`src/rtl/control_seq.sv`:
```
// Instruction fetch/decode/execute sequencer driving register-file load strobes.
// Stops in HALT on HLT, ack timeout or illegal opcode until reset.
module control_seq #(
   parameter int PC_W        = 8,
   parameter int ACK_TIMEOUT = 16
) (
   input  logic            clk,
   input  logic            rst,
   input  logic            start,
   input  logic [15:0]     mem_rdata,
   input  logic            mem_ack,
   output logic            mem_req,
   output logic [PC_W-1:0] mem_addr,
   output logic            rw,
   output logic            lsc,
   output logic            ldm,
   output logic            lacc,
   output logic [15:0]     load,
   output logic            busy,
   output logic            halted,
   output logic [1:0]      err
);

   localparam logic [2:0] S_IDLE   = 3'd0;
   localparam logic [2:0] S_FETCH  = 3'd1;
   localparam logic [2:0] S_DECODE = 3'd2;
   localparam logic [2:0] S_EXEC   = 3'd3;
   localparam logic [2:0] S_HALT   = 3'd4;

   localparam int CNT_W = $clog2(ACK_TIMEOUT + 1);
   localparam logic [CNT_W-1:0] CNT_LAST = CNT_W'(ACK_TIMEOUT - 1);

   logic [2:0]       state_q, state_d;
   logic [PC_W-1:0]  pc_q, pc_d;
   logic [15:0]      ir_q, ir_d;
   logic [15:0]      load_q, load_d;
   logic [CNT_W-1:0] cnt_q, cnt_d;
   logic [1:0]       err_q, err_d;
   logic             rw_q, rw_d;
   logic             ldm_q, ldm_d;
   logic             lacc_q, lacc_d;
   logic             lsc_q, lsc_d;
   logic [3:0]       op;

   assign op = ir_q[15:12];

   always_comb begin
      state_d = state_q;
      pc_d    = pc_q;
      ir_d    = ir_q;
      load_d  = load_q;
      cnt_d   = cnt_q;
      err_d   = err_q;
      rw_d    = 1'b0;
      ldm_d   = 1'b0;
      lacc_d  = 1'b0;
      lsc_d   = 1'b0;
      case (state_q)
         S_IDLE: begin
            if (start) begin
               state_d = S_FETCH;
               cnt_d   = '0;
            end
         end
         S_FETCH: begin
            // an ack on the last allowed wait cycle still wins over timeout
            if (mem_ack) begin
               ir_d    = mem_rdata;
               pc_d    = pc_q + 1'b1;
               cnt_d   = '0;
               state_d = S_DECODE;
            end else if (cnt_q == CNT_LAST) begin
               if (err_q == 2'b00) err_d = 2'b01;
               state_d = S_HALT;
            end else begin
               cnt_d = cnt_q + 1'b1;
            end
         end
         S_DECODE: begin
            load_d  = {4'b0000, ir_q[11:0]};
            state_d = S_EXEC;
            case (op)
               4'h1: begin ldm_d  = 1'b1; rw_d = 1'b1; end
               4'h2: begin lacc_d = 1'b1; rw_d = 1'b1; end
               4'h3: begin lsc_d  = 1'b1; rw_d = 1'b1; end
               default: ;
            endcase
         end
         S_EXEC: begin
            state_d = S_FETCH;
            cnt_d   = '0;
            case (op)
               4'h0, 4'h1, 4'h2, 4'h3: ;
               4'h4: pc_d = ir_q[PC_W-1:0];
               4'hF: state_d = S_HALT;
               default: begin
                  if (err_q == 2'b00) err_d = 2'b10;
                  state_d = S_HALT;
               end
            endcase
         end
         S_HALT: ;
         default: state_d = S_IDLE;
      endcase
   end

   always_ff @(posedge clk or negedge rst) begin
      if (!rst) begin
         state_q <= S_IDLE;
         pc_q    <= '0;
         ir_q    <= '0;
         load_q  <= '0;
         cnt_q   <= '0;
         err_q   <= 2'b00;
         rw_q    <= 1'b0;
         ldm_q   <= 1'b0;
         lacc_q  <= 1'b0;
         lsc_q   <= 1'b0;
      end else begin
         state_q <= state_d;
         pc_q    <= pc_d;
         ir_q    <= ir_d;
         load_q  <= load_d;
         cnt_q   <= cnt_d;
         err_q   <= err_d;
         rw_q    <= rw_d;
         ldm_q   <= ldm_d;
         lacc_q  <= lacc_d;
         lsc_q   <= lsc_d;
      end
   end

   assign mem_req  = (state_q == S_FETCH);
   assign mem_addr = pc_q;
   assign busy     = (state_q == S_FETCH) || (state_q == S_DECODE)
                  || (state_q == S_EXEC);
   assign halted   = (state_q == S_HALT);
   assign err      = err_q;
   assign load     = load_q;
   assign rw       = rw_q;
   assign ldm      = ldm_q;
   assign lacc     = lacc_q;
   assign lsc      = lsc_q;

endmodule

```
`config.mk`:
```
export PLATFORM = ihp-sg13g2
export DESIGN_NAME = control_seq
export DESIGN_NICKNAME = d
export VERILOG_FILES = /design/src/rtl/control_seq.sv
export SDC_FILE = /design/constraint.sdc
export NUM_CORES = 1
export LEC_CHECK = 0
export BUFFER_PORTS_ARGS = -buffer_cell sg13g2_buf_2
export CORE_MARGIN = 30
export CORE_UTILIZATION = 56
export CTS_BUF_LIST = sg13g2_buf_4
export DETAILED_ROUTE_END_ITERATION = 8
export PLACE_DENSITY = 0.83
export SYNTH_ARGS = -nofsm -noshare
export SYNTH_HDL_FRONTEND = slang
export SYNTH_SLANG_ARGS = --single-unit
```
`constraint.sdc`:
```
create_clock -name clk -period 1.22 [get_ports clk]
set_input_delay 0.244 -clock clk [delete_from_list [all_inputs] [get_ports clk]]
set_output_delay 0.244 -clock clk [all_outputs]
set_load 0.05 [all_outputs]
```
==> After elaboration in Yosys (flattened, before gate mapping) <==
Cells that the tools add are included.
{ "totals": {"word_cells": 74, "ff_bits": 50, "out_inout_bits": 33, "input_bits": 20} }
{ "classes": {"eq_ne": 20, "add_sub_neg": 2, "muxes": 26, "reduce_logical": 15, "bitwise_logic": 1} }
{ "ops": {"columns": ["cell", "n"], "rows": [
  ["$mux 8", 2],
  ["$pmux 8 s2", 1],
  ["$mux 5", 3],
  ["$pmux 3 s5", 1],
  ["$pmux 5 s3", 1],
  ["$mux 3", 4],
  ["$mux 2", 5],
  ["$ne 2x2->1 const B", 5],
  ["$reduce_and 3->1", 3],
  ["$add 8x1->8 const B", 1],
  ["$eq 4x2->1 const B", 2],
  ["$mux 1", 8],
  ["$eq 3x2->1 const B", 2],
  ["$ne 2x1->1 const B", 3],
  ["$reduce_and 6->1", 1],
  ["$reduce_or 6->1", 1],
  ["$add 5x1->5 const B", 1],
  ["$eq 5x4->1 const B", 1],
  ["$reduce_or 5->1", 1],
  ["$eq 4x1->1 const B", 1],
  ["$eq 4x3->1 const B", 1],
  ["$eq 4x4->1 const B", 1],
  ["$logic_not 4->1", 1],
  ["$pmux 2 s2", 1],
  ["12 further kinds", 13]
]} }

==> Depth between registers and ports, before layout <==
Gate-level depths: netlist of the first run.
{ "depth": {"ltp_word": 5, "ltp_mapped": 7, "ltp_nobuf": 4} }

==> Worst setup path before layout of the first run <==
Ideal clock, no wire load.
{ "synth_timing": {"path_kind": "register to register", "startpoint": "reg state_q[0]", "endpoint": "reg pc_q[5] (netlist: mem_addr[5])", "setup_time_ns": 0.126, "t_required_ns": 1.094, "path_buffers": 2, "arrival_time_ns": 0.946, "path_slack_ns": 0.148, "stages_incl_launch_ff": 7, "period_less_slack_ns": 1.072, "cell_sequence": "dfrbpq_1 nand3b_1 buf_2 nor4_2 or2_1 buf_8 a22oi_1"} }
{ "synth_via": {"elab_chain_cells": 3, "word_cells_on_any_way": 7, "cone_classes": "eq/ne: 4; mux: 1; reduce/logical: 2"} }
{ "synth_lines": {"columns": ["item", "line_no", "text"], "rows": [
  ["from (decl)", "33", "logic [2:0] state_q, state_d;"],
  ["from (signal assigned)", "120", "state_q <= state_d;"],
  ["$eq 3x2->1 or $eq 3x1->1 (tied branches)", "58", "case (state_q)"],
  ["$ne 2x1->1 (no line) (tied with other cells)", null, null],
  ["$reduce_and 3->1 (no line)", null, null],
  ["to (signal assigned)", "121", "pc_q <= pc_d;"],
  ["to (decl)", "34", "logic [PC_W-1:0] pc_q, pc_d;"]
]} }
Parallel ways exist; a longest one is shown, timed or not.
A chain may end at the register's enable or synchronous reset.

==> Worst setup path in the final report of the first run <==
{ "layout_timing": {"startpoint": "reg state_q[1]", "endpoint": "out mem_req"} }
{ "layout_via": {"elab_chain_cells": 1} }
{ "layout_lines": {"columns": ["item", "line_no", "text"], "rows": [
  ["$eq 3x1->1", "133", "assign mem_req = (state_q == S_FETCH);"],
  ["to (decl)", "12", "output logic mem_req,"]
]} }
No other way between the ends.

==> results of run 1 <==
==> synth_stat cells, drive strengths merged <==
cell	number	area (um^2)
nor3	4	43.5
nand3	6	54.4
or3	2	25.4
nand4	3	32.7
inv	17	92.5
a21oi	4	36.3
and2	7	63.5
nor2	10	72.6
nor2b	4	36.3
nand2b	8	72.6
or2	6	54.4
mux2	26	472
nor4	2	32.7
dfrbpq	50	2450
o21ai	26	236
a22oi	10	108
buf	14	129
and3	5	63.5
nand3b	1	12.7
a21o	2	25.4
nand2	15	109
tielo	1	7.26
a221oi	1	14.5
==> per-layer routing <==
layer   vias to the layer above  track usage  wire length, um
Metal5                        -            0                0
Metal4                        0            0              307
Metal3                       47       0.0823             3700
Metal2                      823        0.129             4060
Metal1                      960            -                -
==> power groups by stage <==
stage / registers [mW] / logic [mW] / clock network [mW]
after floorplan: 2.19 / 0.0171 / 0
after CTS: 2.16 / 0.0703 / 0.646
after global routing: 2.16 / 0.0759 / 0.697
after global placement: 2.19 / 0.0681 / 0
after detailed placement: 2.19 / 0.0699 / 0
final: 2.16 / 0.0701 / 0.625
==> cell usage in the layout, fill, tap and decap left out, types with 2 or more instances in the layout <==
| cell | instances |
|---|---|
| inv_1 | 23 |
| buf_2 | 59 |
| mux2_1 | 26 |
| nand2b_1 | 8 |
| buf_4 | 10 |
| o21ai_1 | 26 |
| dfrbpq_1 | 49 |
| buf_1 | 17 |
| nand4_1 | 3 |
| a22oi_1 | 10 |
| or2_1 | 6 |
| nand2_1 | 15 |
| or3_1 | 2 |
| nor3_1 | 3 |
| nand3_1 | 6 |
| nor2b_1 | 4 |
| a21o_1 | 2 |
| a21oi_1 | 4 |
| nor2_1 | 10 |
| and2_1 | 7 |
| and3_1 | 5 |
| tielo | 4 |
==> worst max-delay path, cell delays in order (launching register included) <==
cell and delay (ps):
dfrbpq_1 180, buf_1 110, nand2b_1 140, nor2_1 70
buf_2 150
==> what timing repair did <==
item                       4_1_cts  5_1_grt
setup endpoints to repair        0        5
setup buffers                    0        3
resized for setup                0        3
==> kinds of logic after synthesis <==
kind of cell / Yosys count / synth area share
buffers and inverters: 31 / 0.0522
multiplexers: 26 / 0.111
AO/OA/AOI/OAI: 43 / 0.0991
flip-flops: 50 / 0.577
AND/OR/NAND/NOR: 73 / 0.159
other: 1 / 0.00171
==> registers in the layout (all words and copies together) (netlist names), 2 cells and up <==
register	cells
load	12
cnt_q	5
mem_addr	8
ir_q	16
err	2
state_q	3
==> stage by stage <==
step	std cells	hold WS, ps	setup WS (ps)	util
finish	306	194	95.2	0.696
global route	306	170	11.8	0.696
CTS	303	180	54.7	0.692
detailed placement	288	266	102	0.669
global placement	288	268	127	0.669
floorplan	227	253	148	-
==> cell type report <==
class                           count  area (um^2)
Multi-Input combinational cell    142         1570
Fill cell                         329         2190
Clock buffer                        9          131
Timing Repair Buffer               78          697
Sequential cell                    50         2450
Tie cell                            4         29.0
Clock inverter                      6         32.7
Inverter                           17         92.5
==> worst paths after layout <==
| kind | end | slack [ps] | depth (start not counted) | start |
|---|---|---|---|---|
| max in group asynchronous | ir_q[7] | 620 | 3 | rst |
| max reg2reg | mem_addr[1] | 150 | 7 | state_q[0] |
| max | mem_req | 100 | 4 | state_q[1] |
| min | ir_q[15] | 190 | 3 | mem_rdata[15] |
| min in group asynchronous | cnt_q[0] | 250 | 1 | rst |
| min reg2reg | cnt_q[4] | 280 | 2 | cnt_q[4] |
==> results_dict.tcl, run 1 <==
set metrics [dict create \
    status "complete, no violations" \
    power.total_mw 2.86 \
    p_sw_mw 0.385 \
    grt_pass1_vias 1882 \
    coreArea_um2 7190 \
    seq_area_frac_synth 0.577 \
    hp-class "in2reg" \
    synth_area_per_cell_um2 18.9 \
    p_clk_frac 0.219 \
    clkSinkCount 50 \
    vdd_ir_drop_max_uv 5210 \
    nWellTaps 0 \
    p_per_area_nw_per_um2 572 \
    slew_violations 0 \
    power_switching_share 0.135 \
    slew_headroom 0.867 \
    crit_arrival_ps 880 \
    route.final.wire_length_um 8060 \
    cts_hold_buf 0 \
    portBuffers 48 \
    firstDrtPassIters 4 \
    via_count 1830 \
    cts_buffer_depth 2 \
    die_area_um2 21600 \
    track_usage 0.0515 \
    ant_nets 0 \
    cp.required_ps 980 \
    synth_warnings 1 \
    rsz0062_at_grt "no" \
    grt_start_max_net_pins 9 \
    rows 22 \
    finClkSkew_ps 3.06 \
    netlist_instances 224 \
    fin_crit_ps 1120 \
    cap_violations 0 \
    endpoint_kind "output pin" \
    cp-start-kind "flip-flop" \
    dp_hpwl_um 6490 \
    die_w_um 147 \
    power_frac_comb 0.025 \
    final_nets 322 \
    num_io_pins 53 \
    drv_fanout 0 \
    die_height_um 147 \
    postLayoutCellArea_um2 5000 \
    cts_tree "done" \
    wl_per_cell_um 26.4 \
    diodes 0 \
    p_leak_nw 168 \
    start_util 0.591 \
    clkTransAtPathRegs_ps 50 \
    placed_area_um2 4810 \
    finalSetupTns_ps 0 \
    drive_above_1_share 0.239 \
    cts_made_buffers 9 \
    worst_pin_slew_ps 332 \
    htree_levels 3 \
    critPathMaxFanout 6 \
    drtIter0Drc 116 \
    finalHoldViolations 0 \
    p_int_mw 2.47 \
    vias_per_cell 5.98 \
    max_freq_ghz 0.889 \
    gp_congestion 0.509 \
    overflow 0 \
    clk_latency_ps 220 \
    syn_to_final_growth_pct 17.8 \
    finalCritPeriodShare 0.922 \
    ys_seq_elements 50 \
    synth_cell_types 27 \
    seqPwrFrac 0.757 \
    clockRootBuffer "buf_4" \
    finalSetupViolCount 0 \
    netlist_area_um2 4240 \
    antenna_found_initial 0 \
    grt_pass1_wl_um 12400 \
    drc_errors 0 \
    critPathKind "reg2out" \
]
No activity file was read; power rests on OpenSTA's default activity.
==> run 2, diff against run 1 <==
--- a/config.mk
+++ b/config.mk
@@ -5,7 +5,8 @@
 export SDC_FILE = /design/constraint.sdc
 export NUM_CORES = 1
 export LEC_CHECK = 0
-export BUFFER_PORTS_ARGS = -buffer_cell sg13g2_buf_2
+export BUFFER_PORTS_ARGS = -buffer_cell sg13g2_buf_4
+export CAP_MARGIN = 20
 export CORE_MARGIN = 30
 export CORE_UTILIZATION = 56
 export CTS_BUF_LIST = sg13g2_buf_4
==> run 2 against run 1 <==
Net effect: clock power up 2%; register-to-register slack worse by 20 ps; wire length down 2.0%; critical path depth down 1; final cell count down 1.6%; largest cell class unchanged.
==> results_dict.tcl, run 2 (same netlist as run 1, synthesis figures left out) <==
set metrics [dict create \
    regToRegSetupSlack_ps 130 \
    regToRegStartpoint "state_q[1]" \
    die_area_um2 21600 \
    power.total_mw 2.88 \
    multi_input_area_um2 1570 \
    slew_headroom 0.870 \
    grt_start_max_net_pins 9 \
    cp-startpoint "state_q[2]" \
    vias_per_cell 5.95 \
    p_clk_frac 0.221 \
    portBuffers 48 \
    track_usage 0.0518 \
    crit_arrival_ps 860 \
    slew_violations 0 \
    power_frac_comb 0.028 \
    worst_pin_slew_ps 325 \
    final_common_cell "buf_4" \
    grt_pass1_wl_um 12400 \
    antenna_found_initial 0 \
    via_count 1792 \
    drc_errors 0 \
    gp_congestion 0.514 \
    status "complete, no violations" \
    reg2reg_depth 6 \
    cap_violations 0 \
    diodes 0 \
    overflow 0 \
    power_switching_share 0.137 \
    fill_cells 326 \
    clk_latency_ps 240 \
    clkTransAtPathRegs_ps 50 \
    syn_to_final_growth_pct 22.3 \
    seqPwrFrac 0.751 \
    p_leak_nw 159 \
    p_per_area_nw_per_um2 555 \
    p_int_mw 2.48 \
    ant_nets 0 \
    die_height_um 147 \
    endpoint "halted" \
    coreArea_um2 7190 \
    p_sw_mw 0.395 \
    finalHoldViolations 0 \
    stdcell_count 301 \
    finalCritPeriodShare 0.902 \
    r2r_end "mem_addr[5]" \
    cts_made_buffers 9 \
    drv_fanout 0 \
    hp-class "in2reg" \
    firstDrtPassIters 4 \
    nWellTaps 0 \
    critPathKind "reg2out" \
    top_register "ir_q" \
    htree_levels 3 \
    clkSinkCount 50 \
    clockRootBuffer "buf_4" \
    largest_reg_flops 16 \
    cp-start-kind "flip-flop" \
    num_io_pins 53 \
    post-route-util 0.722 \
    grt_pass1_vias 1847 \
    route.final.wire_length_um 7900 \
    placed_cells 284 \
    wl_per_cell_um 26.3 \
    endpoint_kind "output pin" \
    max_freq_ghz 0.909 \
    dp_hpwl_um 6390 \
    drive_above_1_share 0.219 \
    cts_tree "done" \
    start_util 0.591 \
    finalSetupViolCount 0 \
    cp.required_ps 980 \
    final_cell_mix "buf_4 (57), dfrbpq_1 (48), mux2_1 (26), o21ai_1 (26), inv_1 (23)" \
    die_w_um 147 \
    drtIter0Drc 98 \
    rsz0062_at_grt "no" \
    fin_crit_ps 1100 \
    critPathMaxFanout 8 \
    final_nets 317 \
    register_area_um2 2450 \
    finClkSkew_ps 6.84 \
    cts_hold_buf 0 \
    cts_buffer_depth 2 \
    finalSetupTns_ps 0 \
    rows 22 \
    vdd_ir_drop_max_uv 5490 \
]
-- run 2: cell types whose count changed in the layout (fill, tap and decap cells not counted), sizes merged --
cell	delta
buf	-5
-- run 2: worst min-delay path by stage --
| stage | from | endpoint | slack, ps | cells past startpoint |
|---|---|---|---|---|
| floorplan | cnt_q[4] | cnt_q[4] | 250 | 2 |
| global placement | cnt_q[4] | cnt_q[4] | 260 | 2 |
| detailed placement | cnt_q[4] | cnt_q[4] | 280 | 2 |
| CTS | mem_rdata[15] | ir_q[15] | 150 | 3 |
| global route | mem_rdata[15] | ir_q[15] | 150 | 3 |
| finish | mem_rdata[15] | ir_q[15] | 160 | 3 |
-- run 2: per-layer routing --
metal   part of all wire  global-route usage  wire length (um)  up-vias
Metal5            0.0013                   0                10        -
Metal4             0.018                   0               139        2
Metal3              0.45              0.0811              3570       31
Metal2              0.53               0.132              4190      810
Metal1                 -                   -                 -      949
-- run 2: through the flow --
step / setup slack, ps / cell area (um^2) / hold WS, ps
2_1_floorplan: 148 / 4270 / 253
3_3_place_gp: 105 / 5010 / 264
3_5_place_dp: 56.5 / 5010 / 279
4_1_cts: 62.2 / 5170 / 151
5_1_grt: 31.1 / 5190 / 152
6_report: 119 / 5190 / 163
-- run 2: worst max-delay path: stages (launching register included) --
cell and delay (ps):
dfrbpq_1 210, buf_1 170, and2_1 120, buf_4 120
-- run 2: what timing repair did --
item,in CTS,in global routing
setup buffers,0,2
endpoints found under the setup margin,0,3
resized for setup,0,3
-- run 2: layout make-up --
class / instances / share of cell area
clock buffer: 9 / 0.0252
clock inverter: 6 / 0.00629
sequential: 50 / 0.473
tie: 4 / 0.00559
timing repair buffer: 73 / 0.171
inverter: 17 / 0.0178
multi-input combinational: 142 / 0.302
-- run 2: power by group through the flow --
stage | Clock, mW | Combinational, mW | Sequential, mW
2_1_floorplan | 0 | 0.0171 | 2.19
3_3_place_gp | 0 | 0.0800 | 2.19
3_5_place_dp | 0 | 0.0809 | 2.19
4_1_cts | 0.657 | 0.0812 | 2.16
5_1_grt | 0.701 | 0.0871 | 2.16
6_report | 0.637 | 0.0812 | 2.16
==> run 3, diff against run 2 <==
--- a/config.mk
+++ b/config.mk
@@ -8,10 +8,10 @@
 export BUFFER_PORTS_ARGS = -buffer_cell sg13g2_buf_4
 export CAP_MARGIN = 20
 export CORE_MARGIN = 30
-export CORE_UTILIZATION = 56
+export CORE_UTILIZATION = 50
 export CTS_BUF_LIST = sg13g2_buf_4
 export DETAILED_ROUTE_END_ITERATION = 8
-export PLACE_DENSITY = 0.83
+export PLACE_DENSITY = 0.79
 export SYNTH_ARGS = -nofsm -noshare
 export SYNTH_HDL_FRONTEND = slang
 export SYNTH_SLANG_ARGS = --single-unit
==> constraint.sdc (replaced) <==
create_clock -name clk -period 0.9 [get_ports clk]
set_input_delay 0.18 -clock clk [delete_from_list [all_inputs] [get_ports clk]]
set_output_delay 0.18 -clock clk [all_outputs]
set_load 0.05 [all_outputs]
==> run 3 against run 2 <==
Net effect: the flow now finishes with violations (negative setup slack); largest power group unchanged; critical path type unchanged; worst setup slack got worse by 240 ps; sequential share of layout area decreased by 4.1 points; clock power increased by 36%; hold slack got worse by 52 ps; combinational power increased by 44%; global-route usage decreased by 0.32 points; design area increased by 9.8%; critical path depth increased by 2; total power increased by 36%; critical endpoint is now mem_req; via count increased by 5.2%; sequential power increased by 36%; clock skew about the same.
==> results_dict.tcl, run 3 (same netlist as run 1, synthesis figures left out) <==
set metrics [dict create \
    critPathKind "reg2out" \
    grt_start_max_net_pins 9 \
    routed-wl-metal4_um 99 \
    max_freq_ghz 0.979 \
    use_metal3 0.0752 \
    drc_errors 0 \
    dp_hpwl_um 6470 \
    portBuffers 48 \
    die_height_um 152 \
    busiest_layer "Metal2" \
    htree_levels 3 \
    worst_pin_slew_ps 212 \
    grt_use_metal2 0.125 \
    final_cell_mix "buf_4 (51), dfrbpq_1 (44), buf_1 (30), mux2_1 (26), o21ai_1 (26)" \
    track_usage 0.0486 \
    final_nets 346 \
    endpoint_kind "output pin" \
    fin_crit_ps 1020 \
    route.final.wire_length_um 8320 \
    die_area_um2 23100 \
    slew_headroom 0.916 \
    cap_violations 0 \
    ant_nets 0 \
    drtIter0Drc 98 \
    largest_reg_flops 16 \
    critPathMaxFanout 4 \
    power.total_mw 3.91 \
    final_common_cell "buf_4" \
    overflow 0 \
    status "finished, violations left" \
    clkSinkCount 50 \
    syn_to_final_growth_pct 34.3 \
    grt_pass1_vias 1912 \
    grt_pass1_wl_um 12600 \
    start_util 0.510 \
    vdd_ir_drop_max_uv 8290 \
    finalCritPeriodShare 1.14 \
    fin_hold_ws_ps 111 \
    cp-start-kind "flip-flop" \
    crit_arrival_ps 840 \
    diodes 0 \
    clockRootBuffer "buf_4" \
    gp_congestion 0.509 \
    cts_hold_buf 0 \
    drv_fanout 0 \
    firstDrtPassIters 4 \
    antenna_found_initial 0 \
    p_leak_nw 212 \
    clk_latency_ps 230 \
    p_per_area_nw_per_um2 687 \
    slew_violations 0 \
    use_metal4 0 \
    via_count 1885 \
    finClkSkew_ps 6.40 \
    num_io_pins 53 \
    placed_area_um2 5250 \
    wl_metal2_um 4650 \
    coreArea_um2 8320 \
    finalHoldViolations 0 \
    drive_above_1_share 0.305 \
    post-route-util 0.685 \
    postLayoutSetupSlackWorst_ps -122 \
    wl_per_cell_um 25.1 \
    rows 24 \
    hp-class "in2reg" \
    rsz0062_at_grt "yes" \
    cts_made_buffers 9 \
    top_register "ir_q" \
    die_w_um 152 \
    nWellTaps 0 \
    cp.required_ps 720 \
    postLayoutCellArea_um2 5700 \
    violations "negative setup slack" \
    finalSetupViolCount 47 \
    dr_wl_metal3_um 3570 \
    cts_tree "done" \
    cts_buffer_depth 2 \
    vias_per_cell 5.69 \
    clkTransAtPathRegs_ps 50 \
]
==> run 3: critical path, cell delays in order, from the launching register on <==
cell      delay (ps)
dfrbpq_2         210
buf_2             90
nand2b_1          70
buf_1             80
nor2_2            60
buf_8            100
==> run 3: report_power, final <==
part	switching (mW)	internal, mW
clock	0.475	0.392
combinational	0.0627	0.0547
sequential	0.000989	2.93
==> run 3: through the flow <==
step | TNS, ps | setup slack (ps) | instances
after floorplan | -1730 | -143 | 227
after global placement | -2080 | -114 | 305
after detailed placement | -2510 | -133 | 305
after CTS | -1410 | -124 | 327
after global routing | -5110 | -204 | 331
final | -2940 | -122 | 331
==> run 3: timing repair <==
action                     in CTS  in global routing
pin swaps                       7                  7
setup endpoints to repair      42                 56
gates resized for setup        21                 16
setup buffers                   6                  4
==> run 3: cell type report <==
class | instances | area [um^2]
tie cells | 4 | 29.0
multi-input cells | 142 | 1620
clock buffers | 9 | 131
fillers | 376 | 2620
flip-flops and latches | 50 | 2460
inverters | 17 | 92.5
repair buffers | 102 | 1330
clock inverters | 7 | 38.1
==> run 3: layer usage <==
metal | vias up | part of all wire
Metal5 | - | 0
Metal3 | 27 | 0.43
Metal2 | 845 | 0.56
Metal1 | 1013 | -
Metal4 | 0 | 0.012
==> run 3: final timing paths <==
kind                               startpoint  cells past startpoint     endpoint  slack [ps]
worst max-delay path               state_q[0]                      5      mem_req        -120
worst min-delay path            mem_rdata[15]                      3     ir_q[15]         110
worst max register to register     state_q[1]                      7  mem_addr[0]        -120
worst min register to register       cnt_q[4]                      2     cnt_q[4]         290
max in group asynchronous                 rst                      3      ir_q[8]         410
min in group asynchronous                 rst                      1      load[5]         160
